===== config.mk =====
export PLATFORM = ihp-sg13g2
export DESIGN_NAME = rr_grant_arbiter
export DESIGN_NICKNAME = d
export VERILOG_FILES = /design/src/rtl/rr_grant_arbiter.sv
export SDC_FILE = /design/constraint.sdc
export NUM_CORES = 1
export LEC_CHECK = 0
export BUFFER_PORTS_ARGS = -buffer_cell sg13g2_buf_2
export CAP_MARGIN = 5
export CORE_MARGIN = 25
export CORE_UTILIZATION = 57
export CTS_CLUSTER_SIZE = 4
export DETAILED_ROUTE_END_ITERATION = 6
export GPL_ROUTABILITY_DRIVEN = 0
export GPL_TIMING_DRIVEN = 0
export PLACE_DENSITY_LB_ADDON = 0.1
export SLEW_MARGIN = 40
export SYNTH_ARGS = -nofsm -noshare
export SYNTH_HDL_FRONTEND = slang
export SYNTH_SLANG_ARGS = --single-unit

===== constraint.sdc =====
create_clock -name clk -period 1.75 [get_ports clk]
set_input_delay 0.0875 -clock clk [delete_from_list [all_inputs] [get_ports clk]]
set_output_delay 0.0875 -clock clk [all_outputs]
set_load 0.02 [all_outputs]

===== src/rtl/rr_grant_arbiter.sv =====
// rr_grant_arbiter: registered round-robin arbiter with valid/ready grant handshake and saturating accept counter
module rr_grant_arbiter #(
  parameter int N = 8,
  parameter int IDXW = $clog2(N),
  parameter int CNTW = 16
) (
  input  logic            clk,
  input  logic            rst,
  input  logic [N-1:0]    req,
  output logic [N-1:0]    gnt,
  output logic [IDXW-1:0] gnt_idx,
  output logic            gnt_vld,
  input  logic            gnt_rdy,
  output logic [CNTW-1:0] gnt_cnt
);
  localparam logic IDLE = 1'b0;
  localparam logic GRANT = 1'b1;
  logic state;
  logic acc;
  logic win_vld;
  logic [IDXW-1:0] ptr;
  logic [IDXW-1:0] nxt_ptr;
  logic [IDXW-1:0] scan_ptr;
  logic [IDXW-1:0] win_idx;
  logic [N-1:0] hi_req;
  assign acc = state == GRANT && gnt_rdy;
  assign nxt_ptr = gnt_idx == IDXW'(N - 1) ? '0 : gnt_idx + 1'b1;
  assign scan_ptr = acc ? nxt_ptr : ptr;
  assign win_vld = |req;
  // lowest request at or above the scan pointer wins, else lowest request overall (wrap)
  always_comb begin
    hi_req = '0;
    win_idx = '0;
    for (int i = 0; i < N; i++) hi_req[i] = req[i] && IDXW'(i) >= scan_ptr;
    for (int i = N - 1; i >= 0; i--) win_idx = req[i] ? IDXW'(i) : win_idx;
    for (int i = N - 1; i >= 0; i--) win_idx = hi_req[i] ? IDXW'(i) : win_idx;
  end
  // grant register: load from IDLE or on accept, hold while the consumer stalls
  always_ff @(posedge clk) begin
    if (rst) begin
      state <= IDLE;
      gnt <= '0;
      gnt_idx <= '0;
      gnt_vld <= 1'b0;
      ptr <= '0;
    end else if (state == IDLE || gnt_rdy) begin
      if (acc) ptr <= nxt_ptr;
      state <= win_vld ? GRANT : IDLE;
      gnt_vld <= win_vld;
      gnt_idx <= win_vld ? win_idx : '0;
      gnt <= win_vld ? {{(N-1){1'b0}}, 1'b1} << win_idx : '0;
    end
  end
  // saturating count of accepted grants
  always_ff @(posedge clk) begin
    if (rst) gnt_cnt <= '0;
    else if (acc && ~&gnt_cnt) gnt_cnt <= gnt_cnt + 1'b1;
  end
endmodule


=== After elaboration in Yosys (flattened, before gate mapping) ===
Index checks and enable logic that the tools add are counted.

* Register bits after elaboration: 32
* Output and inout port bits: 28
* Word-level logic and storage cells: 51

* Add/subtract/negate cells: 2
* $lt $le $gt $ge: 7
* Eq/ne operators: 1
* Shift operators: 1
* Multiplexer cells: 20
* Bitwise operators: 1
* Reductions and logical operators: 13

{| class="wikitable"
|+ Operators by type and width
! kind !! number
|-
| 3-bit two-way mux || 18
|-
| 16-bit by 1-bit adder with 16-bit output (second input constant) || 1
|-
| 16-bit AND reduction || 1
|-
| 3-bit greater-or-equal comparator (first input constant) || 3
|-
| 1-bit logical AND || 9
|-
| 8-bit two-way mux || 1
|-
| 8-bit OR reduction || 1
|-
| 1-bit by 3-bit left shift with 8-bit output (first input constant) || 1
|-
| 1-bit by 3-bit greater-or-equal comparator with 1-bit output (first input constant) || 2
|-
| 2-bit by 3-bit greater-or-equal comparator with 1-bit output (first input constant) || 2
|-
| 3-bit by 1-bit adder with 3-bit output (second input constant) || 1
|-
| 3-bit == test (second input constant) || 1
|-
| 1-bit zero test || 1
|-
| 1-bit logical OR || 1
|-
| 1-bit two-way mux || 1
|-
| 1-bit NOT || 1
|}

=== Depth between registers and ports, before layout ===
Gate-level depths: netlist of the first run.

* Word-level depth: 17
* Mapped depth: 8

=== Worst setup path after synthesis of the first run ===
OpenSTA, ideal clock, no wires.

* Path kind: register -> register
* Start: reg gnt_idx[0]
* End: reg gnt[0]
* Setup time: 0.136 ns
* Arrival: 1.188 ns
* Required time: 1.614 ns
* Path slack: 0.427 ns
* Stages on the path, launching flop included: 8
* Buffers on the path: 1
* Cell sequence: dfrbpq_1 -> buf_16 -> xor2_1 -> o21ai_1 -> a21o_1 -> a221oi_1 -> nor3_1 -> nor4_2

* Cells in the longest elaborated chain, start to end: 14
* Elaborated cells on any way between the ends: 27
* Those cells by class: add/sub: 1; order compare: 7; eq/ne: 1; shift: 1; mux: 10; reduce/logical: 7

{| class="wikitable"
|+ RTL lines
! element !! RTL line !! source
|-
| from (decl) || 11 || <nowiki>output logic [IDXW-1:0] gnt_idx,</nowiki>
|-
| from (signal assigned) || 50 || <nowiki>gnt_idx <= win_vld ? win_idx : '0;</nowiki>
|-
| 3-bit by 1-bit adder with 3-bit output / 3-bit == test (equally long branches) || 27 || <nowiki>assign nxt_ptr = gnt_idx == IDXW'(N - 1) ? '0 : gnt_idx + 1'b1;</nowiki>
|-
| 3-bit two-way mux (*) || 27 ||
|-
| 3-bit two-way mux (*) || - ||
|-
| 3-bit greater-or-equal comparator || 34 || <nowiki>for (int i = 0; i < N; i++) hi_req[i] = req[i] && IDXW'(i) >= scan_ptr;</nowiki>
|-
| 1-bit logical AND || 34 ||
|-
| 3-bit two-way mux (6 in series) || 36 || <nowiki>for (int i = N - 1; i >= 0; i--) win_idx = hi_req[i] ? IDXW'(i) : win_idx;</nowiki>
|-
| 3-bit two-way mux (*) || 36 ||
|-
| 1-bit by 3-bit left shift with 8-bit output (*) || 51 || <nowiki>gnt <= win_vld ? {{(N-1){1'b0}}, 1'b1} << win_idx : '0;</nowiki>
|-
| 8-bit two-way mux (*) || 51 ||
|-
| to (signal assigned) || 51 ||
|-
| to (decl) || 10 || <nowiki>output logic [N-1:0] gnt,</nowiki>
|}

Mark *: on every way between the ends. The rest lies on a longest branch, timed or not.
A chain may end at the register's enable or synchronous reset.

=== Final worst setup path of the first run ===
Ends and elaborated chain as after synthesis.

==> results of run 1 <==
-- sequential cells by signal (all words and copies together), names as in the netlist --
signal,count
gnt_idx,3
gnt_cnt,16
gnt_vld,1
gnt,8
ptr,3
-- metal layers --
metal | routed length (um) | GRT usage [%] | part of all wire [%]
Metal2 | 4160 | 16.1 | 54
Metal4 | 247 | 0 | 3.2
Metal3 | 3320 | 9.75 | 43
Metal5 | 0 | 0 | 0
-- final cells by class --
cell class,instances,area (um2),area share (%)
multi-input cells,191,1910,42.7
flip-flops and latches,31,1520,34.0
clock buffers,9,131,2.93
inverters,12,65.3,1.46
clock inverters,1,5.44,0.122
repair buffers,53,459,10.3
tie cells,31,225,5.04
plain buffers,9,154,3.45
-- cell usage after synthesis (6+ instances only) --
cell / number
inv_1: 12
nand3_1: 8
xnor2_1: 11
nand2b_1: 6
a22oi_1: 7
nor2_1: 32
nor3_1: 8
dfrbpq_1: 31
and2_1: 8
a21o_1: 10
a21oi_1: 18
nand2_1: 25
a221oi_1: 8
o21ai_1: 16
-- critical path: stages (launching register included) --
cell      delay [ns]
dfrbpq_1        0.23
buf_16          0.10
buf_1           0.16
xor2_1          0.19
buf_1           0.14
a221oi_1        0.08
a21o_1          0.14
a221oi_1        0.15
buf_2           0.14
nor3_1          0.06
nor4_2          0.11
-- how the worst max path moves through the flow --
stage          cells past startpoint  slack, ns                     from             endpoint
3_5_place_dp                      10      -0.03     gnt_vld$_SDFFE_PP0P_  gnt[0]$_SDFFE_PP0P_
2_1_floorplan                      7       0.43  gnt_idx[0]$_SDFFE_PP0P_  gnt[0]$_SDFFE_PP0P_
3_3_place_gp                       7       0.23  gnt_idx[0]$_SDFFE_PP0P_  gnt[0]$_SDFFE_PP0P_
4_1_cts                           10       0.02     gnt_vld$_SDFFE_PP0P_  gnt[0]$_SDFFE_PP0P_
5_1_grt                           10       0.03     gnt_vld$_SDFFE_PP0P_  gnt[6]$_SDFFE_PP0P_
6_report                          10       0.12  gnt_idx[0]$_SDFFE_PP0P_  gnt[0]$_SDFFE_PP0P_
-- per-stage QoR --
stage	instances	hold slack, ns	utilization (%)
final	337	0.0174	74.6
after global routing	337	0.0163	74.6
after CTS	332	0.0120	73.8
after detailed placement	319	0.245	71.2
after global placement	310	0.274	70.1
after floorplan	274	0.283	-
-- cells by family (layout without fill, tap and decap cells) --
kind of cell,Yosys count,count (layout)
simple gates,115,115
compound gates,59,59
flops,31,31
buf+inv,21,84
xor+xnor,15,15
mux,2,2
other cells,1,31
-- power groups by stage --
stage	logic, mW	clock network [mW]	registers (mW)
after floorplan	0.128	0	1.02
after global placement	0.192	0	1.01
after detailed placement	0.200	0	1.01
after CTS	0.204	0.368	1.00
after global routing	0.232	0.397	1.00
final	0.213	0.359	1.00
-- cells in the final DEF (no fill, tap or decap), types with 4 or more instances in the layout --
master	instances
and2_1	8
nor3_1	8
dfrbpq_1	31
tiehi	31
a221oi_1	8
nor2_1	32
a21oi_1	18
buf_4	9
nand2b_1	6
xnor2_1	11
nand3_1	8
buf_1	16
nor2b_1	5
o21ai_1	16
or3_1	5
inv_1	13
xor2_1	4
a21o_1	10
a22oi_1	7
nand2_1	25
and3_1	5
buf_2	42
-- repair_timing --
item | CTS | global route
endpoints found under the setup margin | 6 | 15
setup buffers | 3 | 5
gates resized for setup | 0 | 3
pin swaps | 4 | 4
==> summary.md, run 1 <==
| Metric | Value |
|---|---|
| Least-Margin Pin Slew | 0.270 ns |
| CP Launch Type | flip-flop |
| Largest family of logic cells by synthesized area | simple AND/OR/NAND/NOR gates |
| Hold path start | rst |
| Buffers added on ports | 36 |
| Die H | 130 um |
| Complex-gate fraction of the synthesized area | 17.2% |
| Fmax | 615 MHz |
| Core ar. | 0.00599 mm2 |
| Reg-to-Reg Start | gnt_idx[0]$_SDFFE_PP0P_ |
| DP Area | 0.00426 mm2 |
| Largest cells by area after synthesis | dfrbpq_1 42%, nor2_1 6.4%, nand2_1 5.0% |
| CP Class | reg2reg |
| Detailed Place HPWL | 6210 um |
| Pwr/cell area | 352 mW/mm2 |
| Share of the synthesized area in the top cell type | 41.6% |
| Post-route DRC | 0 |
| Initial cell density of the core | 61.0% |
| CTS Buffer Depth | 2 |
| Hold Violations, Final | 0 |
| Total negative slack | 0 ns |
| Final period util | 93.0% |
| CP max FO | 8 |
| Num Clock Sinks | 31 |
| Worst Hold End | gnt_idx[0]$_SDFFE_PP0P_ |
| DR vias | 1990 |
| RSZ-0062 raised after global routing | no |
| Crit end category | flip-flop |
| Vias per cell | 5.91 |
| Post-synthesis mux area share | 0.994% |
| Share of layout cells above drive strength 1 | 17.2% |
| Sequential power share | 63.6% |
| Sequential area share after synthesis | 41.6% |
| Final Total Pwr | 1.57 mW |
| Cell count after synthesis | 244 |
| Vias in the first global route | 1956 |
| Min-Delay Path Depth | 2 |
| Std cell rows | 20 |
| Post-Syn Area | 0.00365 mm2 |
| Number of diodes | 0 |
| YS warnings | 1 |
| Clk pwr share | 22.8% |
| Routed wire per std cell | 22.9 um |
| Worst hold path class | in2reg |
| # Taps | 0 |
| Top-Level Pins | 39 |
| Setup ws final | 0.123 ns |
| GRT Resource Usage Total | 6.27% |
| Maximum number of pins on one net before global-route repair | 9 |
| Chip Width | 130 um |
| DRT iter0 DRCs | 141 |
| Setup Viol. Count Final | 0 |
| Syn avg cell area | 15.0 um2 |
| Worst-Skew Late Latency | 0.22 ns |
| Net Switching | 0.307 mW |
| Fill count | 282 |
| Area growth, synth to finish | 22.3% |
| Worst Path Arrival | 1.70 ns |
| XOR/XNOR Fraction of Synth Area | 5.96% |
| Die area | 0.0169 mm2 |
| Reg2Reg Capture Point | gnt[0]$_SDFFE_PP0P_ |
| R2r setup slk | 0.12 ns |
| R2R depth | 10 |
| CTS tree | built |
| H-tree depth | 3 |
| Post-route ant nets | 0 |
| Sw frac | 19.5% |
| #FFs+latches synth | 31 |
| Synth area leader | dfrbpq_1 |
| Max Cap Viol | 0 |
| Skew final | 0.00918 ns |
| Max-fanout violation count | 0 |
| CTS Buf Count | 9 |
| Cts hold-fix bufs | 0 |
| Critical Path RT | 1.82 ns |
| WL final | 7730 um |
| Root Buffer | buf_4 |
| Netlist cell types | 31 |
| Initial antenna violation count | 0 |
| First-pass GRT wire length | 12200 um |
| Relative slew slack | 89.2% |
| Worst vdd ir | 4.79 mV |
| Leakage power | 117 nW |
| Simple-gate portion of the synthesized area | 28.1% |
| Fin. max-slew vios | 0 |
| Clk slew on worst S/H paths | 0.04 ns |
| Status | finished, final reports clean |
| Pre-Repair DR Iteration Count | 4 |
| Global route overflow | 0 |
| Pint | 1.26 mW |
| Final nets | 349 |
| Post-route cell area | 0.00447 mm2 |
| Tmin final | 1.63 ns |
| Ys flop type | dfrbpq_1 |
| Logic pwr share | 13.5% |
| Worst slack, placed | -0.0338 ns |
(Power assumes the default switching activity.)
==> run 2: changes to the inputs <==
Settings changed: ABC_AREA set to 1, CORE_UTILIZATION 57 to 56, SKIP_CTS_REPAIR_TIMING set to 1.
==> summary.md, run 2 <==
| Metric | Value |
|---|---|
| Share of the synthesized area in the top cell type | 45.6% (+4.1 points) |
| Top cells by count, synth | 53 x nand2_1, 31 x a21oi_1, 31 x dfrbpq_1 |
| Net Switching | 0.278 mW (-9.5%) |
| Hold path start | rst |
| Root Buffer | buf_4 |
| Most instantiated library cell after synthesis | nand2_1 |
| Hold Violations, Final | 0 (unchanged) |
| Core ar. | 0.00577 mm2 (-3.6%) |
| WL final | 6340 um (-18%) |
| Setup Viol. Count Final | 0 (unchanged) |
| First-pass GRT wire length | 9830 um (-19%) |
| H-tree depth | 3 (unchanged) |
| #FFs+latches synth | 31 (unchanged) |
| Leakage power | 116 nW (-0.92%) |
| Clk slew on worst S/H paths | 0.04 ns (about the same) |
| Die H | 127 um (-2.3%) |
| Most frequent cells in the layout | 52 x nand2_1, 38 x buf_2, 31 x tiehi |
| Share of layout cells above drive strength 1 | 20.9% (+3.7 points) |
| Die area | 0.0162 mm2 (-4.5%) |
| Min-Delay Path Depth | 4 (+2) |
| CTS tree | built |
| CP Launch Type | flip-flop |
| CP max FO | 8 (unchanged) |
| RSZ-0062 raised after global routing | yes |
| DR vias | 1739 (-13%) |
| Syn avg cell area | 13.8 um2 (-8.1%) |
| Status | finished, final reports clean |
| # Taps | 0 (unchanged) |
| Hold Slack | 0.101 ns (+0.0832 ns) |
| Max-fanout violation count | 0 (unchanged) |
| Largest Register | gnt_cnt |
| Pre-Repair DR Iteration Count | 4 (unchanged) |
| Largest registers | gnt_cnt (16), gnt (8) |
| Pwr/cell area | 358 mW/mm2 (+1.8%) |
| Worst Path Arrival | 1.81 ns (+0.11 ns) |
| Final period util | 97.7% (+4.7 points) |
| Global route overflow | 0 (unchanged) |
| CTS Buffer Depth | 2 (unchanged) |
| Relative slew slack | 92.6% (+3.4 points) |
| Vias in the first global route | 1691 (-14%) |
| Least-Margin Pin Slew | 0.186 ns (-0.0848 ns) |
| Post-Syn Area | 0.00333 mm2 (-8.9%) |
| R2r setup slk | 0.04 ns (-0.08 ns) |
| Skew final | 0.00248 ns (-0.00670 ns) |
| CP Class | reg2reg |
| Top-Level Pins | 39 (unchanged) |
| Pint | 1.24 mW (-2.0%) |
| Crit end category | flip-flop |
| Clk pwr share | 23.2% (+0.4 points) |
| Max reg flops | 16 (unchanged) |
| Largest cells by area after synthesis | dfrbpq_1 46%, nand2_1 12%, a21oi_1 8.5% |
| Critical Path RT | 1.85 ns (+0.03 ns) |
| Tmin final | 1.71 ns (+0.0820 ns) |
| Final nets | 352 (+0.86%) |
| Worst slack, placed | -0.0997 ns (-0.0659 ns) |
| Post-route ant nets | 0 (unchanged) |
| Final Non-Filler Cells | 340 (+0.89%) |
| Reg2Reg Capture Point | gnt_cnt[8]$_SDFFE_PP0P_ |
| Max Cap Viol | 0 (unchanged) |
| Setup ws final | 0.0407 ns (-0.0820 ns) |
| Std cell rows | 20 (unchanged) |
| DP Area | 0.00393 mm2 (-7.7%) |
| CTS Buf Count | 9 (unchanged) |
| Sequential area share after synthesis | 45.6% (+4.1 points) |
| Area growth, synth to finish | 27.2% |
| Num Clock Sinks | 31 (unchanged) |
| Reg-to-Reg Start | gnt_cnt[1]$_SDFFE_PP0P_ |
| Cell count after synthesis | 242 (-0.82%) |
| Sw frac | 18.3% (-1.2 points) |
| DRT iter0 DRCs | 103 (-27%) |
| YS warnings | 1 (unchanged) |
| GRT Resource Usage Total | 5.59% (-0.68 points) |
| Most common cell after layout, fill and taps aside | nand2_1 |
| Final Total Pwr | 1.52 mW (-3.5%) |
| Post-route cell area | 0.00423 mm2 (-5.2%) |
| Ys flop type | dfrbpq_1 |
| Netlist cell types | 23 (-26%) |
| Detailed Place HPWL | 4890 um (-21%) |
| Fmax | 585 MHz (-4.8%) |
| Util after Layout | 73.4% (-1.2 points) |
| Vias per cell | 5.11 (-13%) |
| Logic pwr share | 10.7% (-2.8 points) |
| Synth area leader | dfrbpq_1 |
| Worst vdd ir | 3.61 mV (-25%) |
| Routed wire per std cell | 18.6 um (-19%) |
| Worst hold path class | in2reg |
| Fill count | 282 (unchanged) |
| Worst-Skew Late Latency | 0.22 ns (about the same) |
| Maximum number of pins on one net before global-route repair | 9 (unchanged) |
| R2R depth | 13 (+3) |
| DP Cell Count | 316 (-0.94%) |
| Initial antenna violation count | 0 (unchanged) |
| Post-route DRC | 0 (unchanged) |
| Chip Width | 127 um (-2.3%) |
| Buffers added on ports | 38 (+5.6%) |
| Worst Hold End | gnt_cnt[0]$_SDFFE_PP0P_ |
| Total negative slack | 0 ns (unchanged) |
| Number of diodes | 0 (unchanged) |
| Sequential power share | 66.1% (+2.5 points) |
| Fin. max-slew vios | 0 (unchanged) |
| Initial cell density of the core | 57.7% (-3.3 points) |
==> run 2: metal layers <==
layer	up-vias	wire length, um	global-route usage (%)
Metal5	-	0	0
Metal1	972	-	-
Metal3	39	2800	9.06
Metal2	728	3300	13.9
Metal4	0	233	0
==> run 2: area by class of cell <==
class	count	area [um2]	share of cell area, %
multi-input combinational	178	1590	37.5
sequential	31	1520	36.0
timing repair buffer	58	528	12.5
tie	31	225	5.32
inverter	25	140	3.30
clock buffer	9	131	3.09
buffer	7	90.7	2.14
clock inverter	1	5.44	0.129
==> run 2: kinds of logic after synthesis <==
group / Yosys count / synth area share, %
simple gates: 133 / 33.7
compound gates: 38 / 10.5
buf+inv: 32 / 6.87
flops: 31 / 45.6
xor+xnor: 7 / 3.05
other cells: 1 / 0.218
==> run 2: worst max path at each step <==
stage                     slack, ns               startpoint  cells past startpoint                       end
final                          0.04  gnt_cnt[1]$_SDFFE_PP0P_                     13   gnt_cnt[8]$_SDFFE_PP0P_
after global routing          -0.07  gnt_cnt[1]$_SDFFE_PP0P_                     12   gnt_cnt[7]$_SDFFE_PP0P_
after CTS                     -0.11  gnt_cnt[1]$_SDFFE_PP0P_                     13   gnt_cnt[8]$_SDFFE_PP0P_
after detailed placement       -0.1  gnt_cnt[1]$_SDFFE_PP0P_                     13   gnt_cnt[8]$_SDFFE_PP0P_
after global placement         0.06  gnt_cnt[1]$_SDFFE_PP0P_                     11  gnt_cnt[12]$_SDFFE_PP0P_
after floorplan                0.24  gnt_cnt[1]$_SDFFE_PP0P_                     12   gnt_cnt[0]$_SDFFE_PP0P_
==> run 2: power by group through the flow <==
stage | clock (mW) | sequential, mW | combinational [mW]
after CTS | 0.367 | 1.00 | 0.158
after global placement | 0 | 1.01 | 0.153
after detailed placement | 0 | 1.01 | 0.158
after floorplan | 0 | 1.02 | 0.0947
final | 0.352 | 1.00 | 0.163
after global routing | 0.398 | 1.00 | 0.184
==> run 2: critical path, cell delays in order (launching register included) <==
cell,delay (ns)
dfrbpq_2,0.20
nand2_2,0.06
nor3_2,0.15
nand4_1,0.20
nor3_2,0.16
nand3_1,0.17
nor3_2,0.14
nand3_1,0.11
buf_4,0.11
buf_8,0.08
buf_16,0.07
nand2_2,0.03
nand2_2,0.04
a21oi_2,0.05
==> run 3: changes to the inputs <==
Settings changed: CORE_ASPECT_RATIO set to 1.1, CTS_BUF_LIST set to sg13g2_buf_16.
==> summary.md, run 3 (synthesis gave the netlist of run 2 again) <==
| Metric | Value |
|---|---|
| Status | finished, final reports clean |
| Max reg flops | 16 (unchanged) |
| CP Launch Type | flip-flop |
| Largest Register | gnt_cnt |
| Post-route cell area | 0.00456 mm2 (+7.7%) |
| Critical Path Max Stage Delay | 0.20 ns (about the same) |
| CP Class | reg2reg |
| Crit end category | flip-flop |
| Chip Width | 124 um (-2.8%) |
| Initial cell density of the core | 57.5% (-0.22 points) |
| Relative slew slack | 92.1% (-0.48 points) |
| Hold Violations, Final | 0 (unchanged) |
| Clk slew on worst S/H paths | 0.02 ns (-0.02 ns) |
| Share of layout cells above drive strength 1 | 21.7% (+0.86 points) |
| Number of diodes | 0 (unchanged) |
| Worst vdd ir | 3.40 mV (-5.8%) |
| CTS tree | built |
| Least-Margin Pin Slew | 0.198 ns (+0.0122 ns) |
| Die area | 0.0162 mm2 (about the same) |
| Max Cap Viol | 0 (unchanged) |
| Slowest stage cell, crit path | nand4_1 |
| Fill count | 263 (-6.7%) |
| Die H | 131 um (+3.0%) |
| Final nets | 357 (+1.4%) |
| Crit path cell chain | nand2_2, nor3_2, nand4_1, nor3_2, nand3_1, nor3_2, nand3_1, buf_4, buf_8, buf_16, nand2_2, nand2_2, a21oi_2 |
| Core ar. | 0.00579 mm2 (+0.38%) |
| CTS Buffer Depth | 2 (unchanged) |
| Worst Path Arrival | 1.79 ns (-0.02 ns) |
| Pre-Repair DR Iteration Count | 4 (unchanged) |
| Detailed Place HPWL | 5010 um (+2.6%) |
| # Taps | 0 (unchanged) |
| Global route overflow | 0 (unchanged) |
| Largest registers | gnt_cnt (16), gnt (8) |
| GRT Resource Usage Total | 5.47% (-0.12 points) |
| Most common cell after layout, fill and taps aside | nand2_1 |
| Worst hold path class | in2reg |
| DRT iter0 DRCs | 95 (-7.8%) |
| Root Buffer | buf_16 |
| Num Clock Sinks | 31 (unchanged) |
| Worst-Skew Late Latency | 0.16 ns (-0.06 ns) |
| RSZ-0062 raised after global routing | yes |
| Area growth, synth to finish | 37.0% |
| Post-route ant nets | 0 (unchanged) |
| Final period util | 99.9% (+2.2 points) |
| CP max FO | 8 (unchanged) |
| Fmax | 572 MHz (-2.2%) |
| Routed wire per std cell | 19.3 um (+3.4%) |
| Vias per cell | 5.23 (+2.2%) |
| Setup Viol. Count Final | 0 (unchanged) |
| First-pass GRT wire length | 10100 um (+2.6%) |
| Top-Level Pins | 39 (unchanged) |
| Maximum number of pins on one net before global-route repair | 9 (unchanged) |
| Initial antenna violation count | 0 (unchanged) |
| Tmin final | 1.75 ns (+0.0390 ns) |
| Pwr/cell area | 476 mW/mm2 (+33%) |
| WL final | 6650 um (+5.0%) |
| Vias in the first global route | 1671 (-1.2%) |
| Std cell rows | 21 (+5.0%) |
| Critical Path RT | 1.79 ns (-0.06 ns) |
| Skew final | 0.00141 ns (-0.00107 ns) |
| DP Area | 0.00393 mm2 (unchanged) |
| Max-fanout violation count | 0 (unchanged) |
| Fin. max-slew vios | 0 (unchanged) |
| CTS Buf Count | 9 (unchanged) |
| H-tree depth | 3 (unchanged) |
| Buffers added on ports | 38 (unchanged) |
| DR vias | 1803 (+3.7%) |
| Leakage power | 109 nW (-6.5%) |
| Hold Slack | 0.172 ns (+0.0710 ns) |
| Most frequent cells in the layout | 51 x nand2_1, 39 x buf_2, 31 x a21oi_1, 31 x tiehi, 28 x dfrbpq_1 |
| Post-route DRC | 0 (unchanged) |
[run 3: layer usage]
| layer | global-route usage, % | wire [um] |
|---|---|---|
| Metal2 | 15.3 | 3840 |
| Metal3 | 7.53 | 2580 |
| Metal4 | 0 | 214 |
| Metal5 | 0 | 11 |
[run 3: power breakdown]
part,switching [mW],internal [mW]
registers,0.0128,0.993
logic,0.104,0.0615
clock network,0.253,0.746
total,0.371,1.80
[run 3: path summary, 6_finish.rpt]
path	start	endpoint	slack, ns	depth (start not counted)
max	gnt_cnt[0]$_SDFFE_PP0P_	gnt_cnt[0]$_SDFFE_PP0P_	0.002	13
min	rst	gnt_cnt[15]$_SDFFE_PP0P_	0.17	3
max reg2reg	gnt_cnt[0]$_SDFFE_PP0P_	gnt_cnt[0]$_SDFFE_PP0P_	0.002	13
min reg2reg	gnt[4]$_SDFFE_PP0P_	gnt[4]$_SDFFE_PP0P_	0.30	2
[run 3: final cells by class]
class	count	area [um2]	share of cell area, %
timing repair buffer	63	566	12.4
multi-input combinational	178	1600	35.1
buffer	7	90.7	1.99
sequential	31	1520	33.4
clock inverter	1	5.44	0.119
tie	31	225	4.93
clock buffer	9	408	8.95
inverter	25	138	3.02
[run 3: critical path: cells and delay by family (launching register included)]
kind,cells,cell delay (ns)
AND/OR/NAND/NOR,9,1.13
buffers and inverters,3,0.25
flip-flops,1,0.19
AO/OA/AOI/OAI,1,0.05
[run 3: per-stage QoR]
| step | std cells | util, % | setup TNS (ns) | total power, mW | worst slack (ns) |
|---|---|---|---|---|---|
| 3_5_place_dp | 316 | 67.9 | -0.706 | 1.17 | -0.103 |
| 4_1_cts | 326 | 75.1 | -0.829 | 2.17 | -0.133 |
| 5_1_grt | 345 | 78.7 | -1.13 | 2.23 | -0.109 |
| 2_1_floorplan | 272 | - | 0 | 1.12 | 0.238 |
| 6_report | 345 | 78.7 | 0 | 2.17 | 0.00169 |
| 3_3_place_gp | 310 | 67.2 | 0 | 1.16 | 0.0388 |
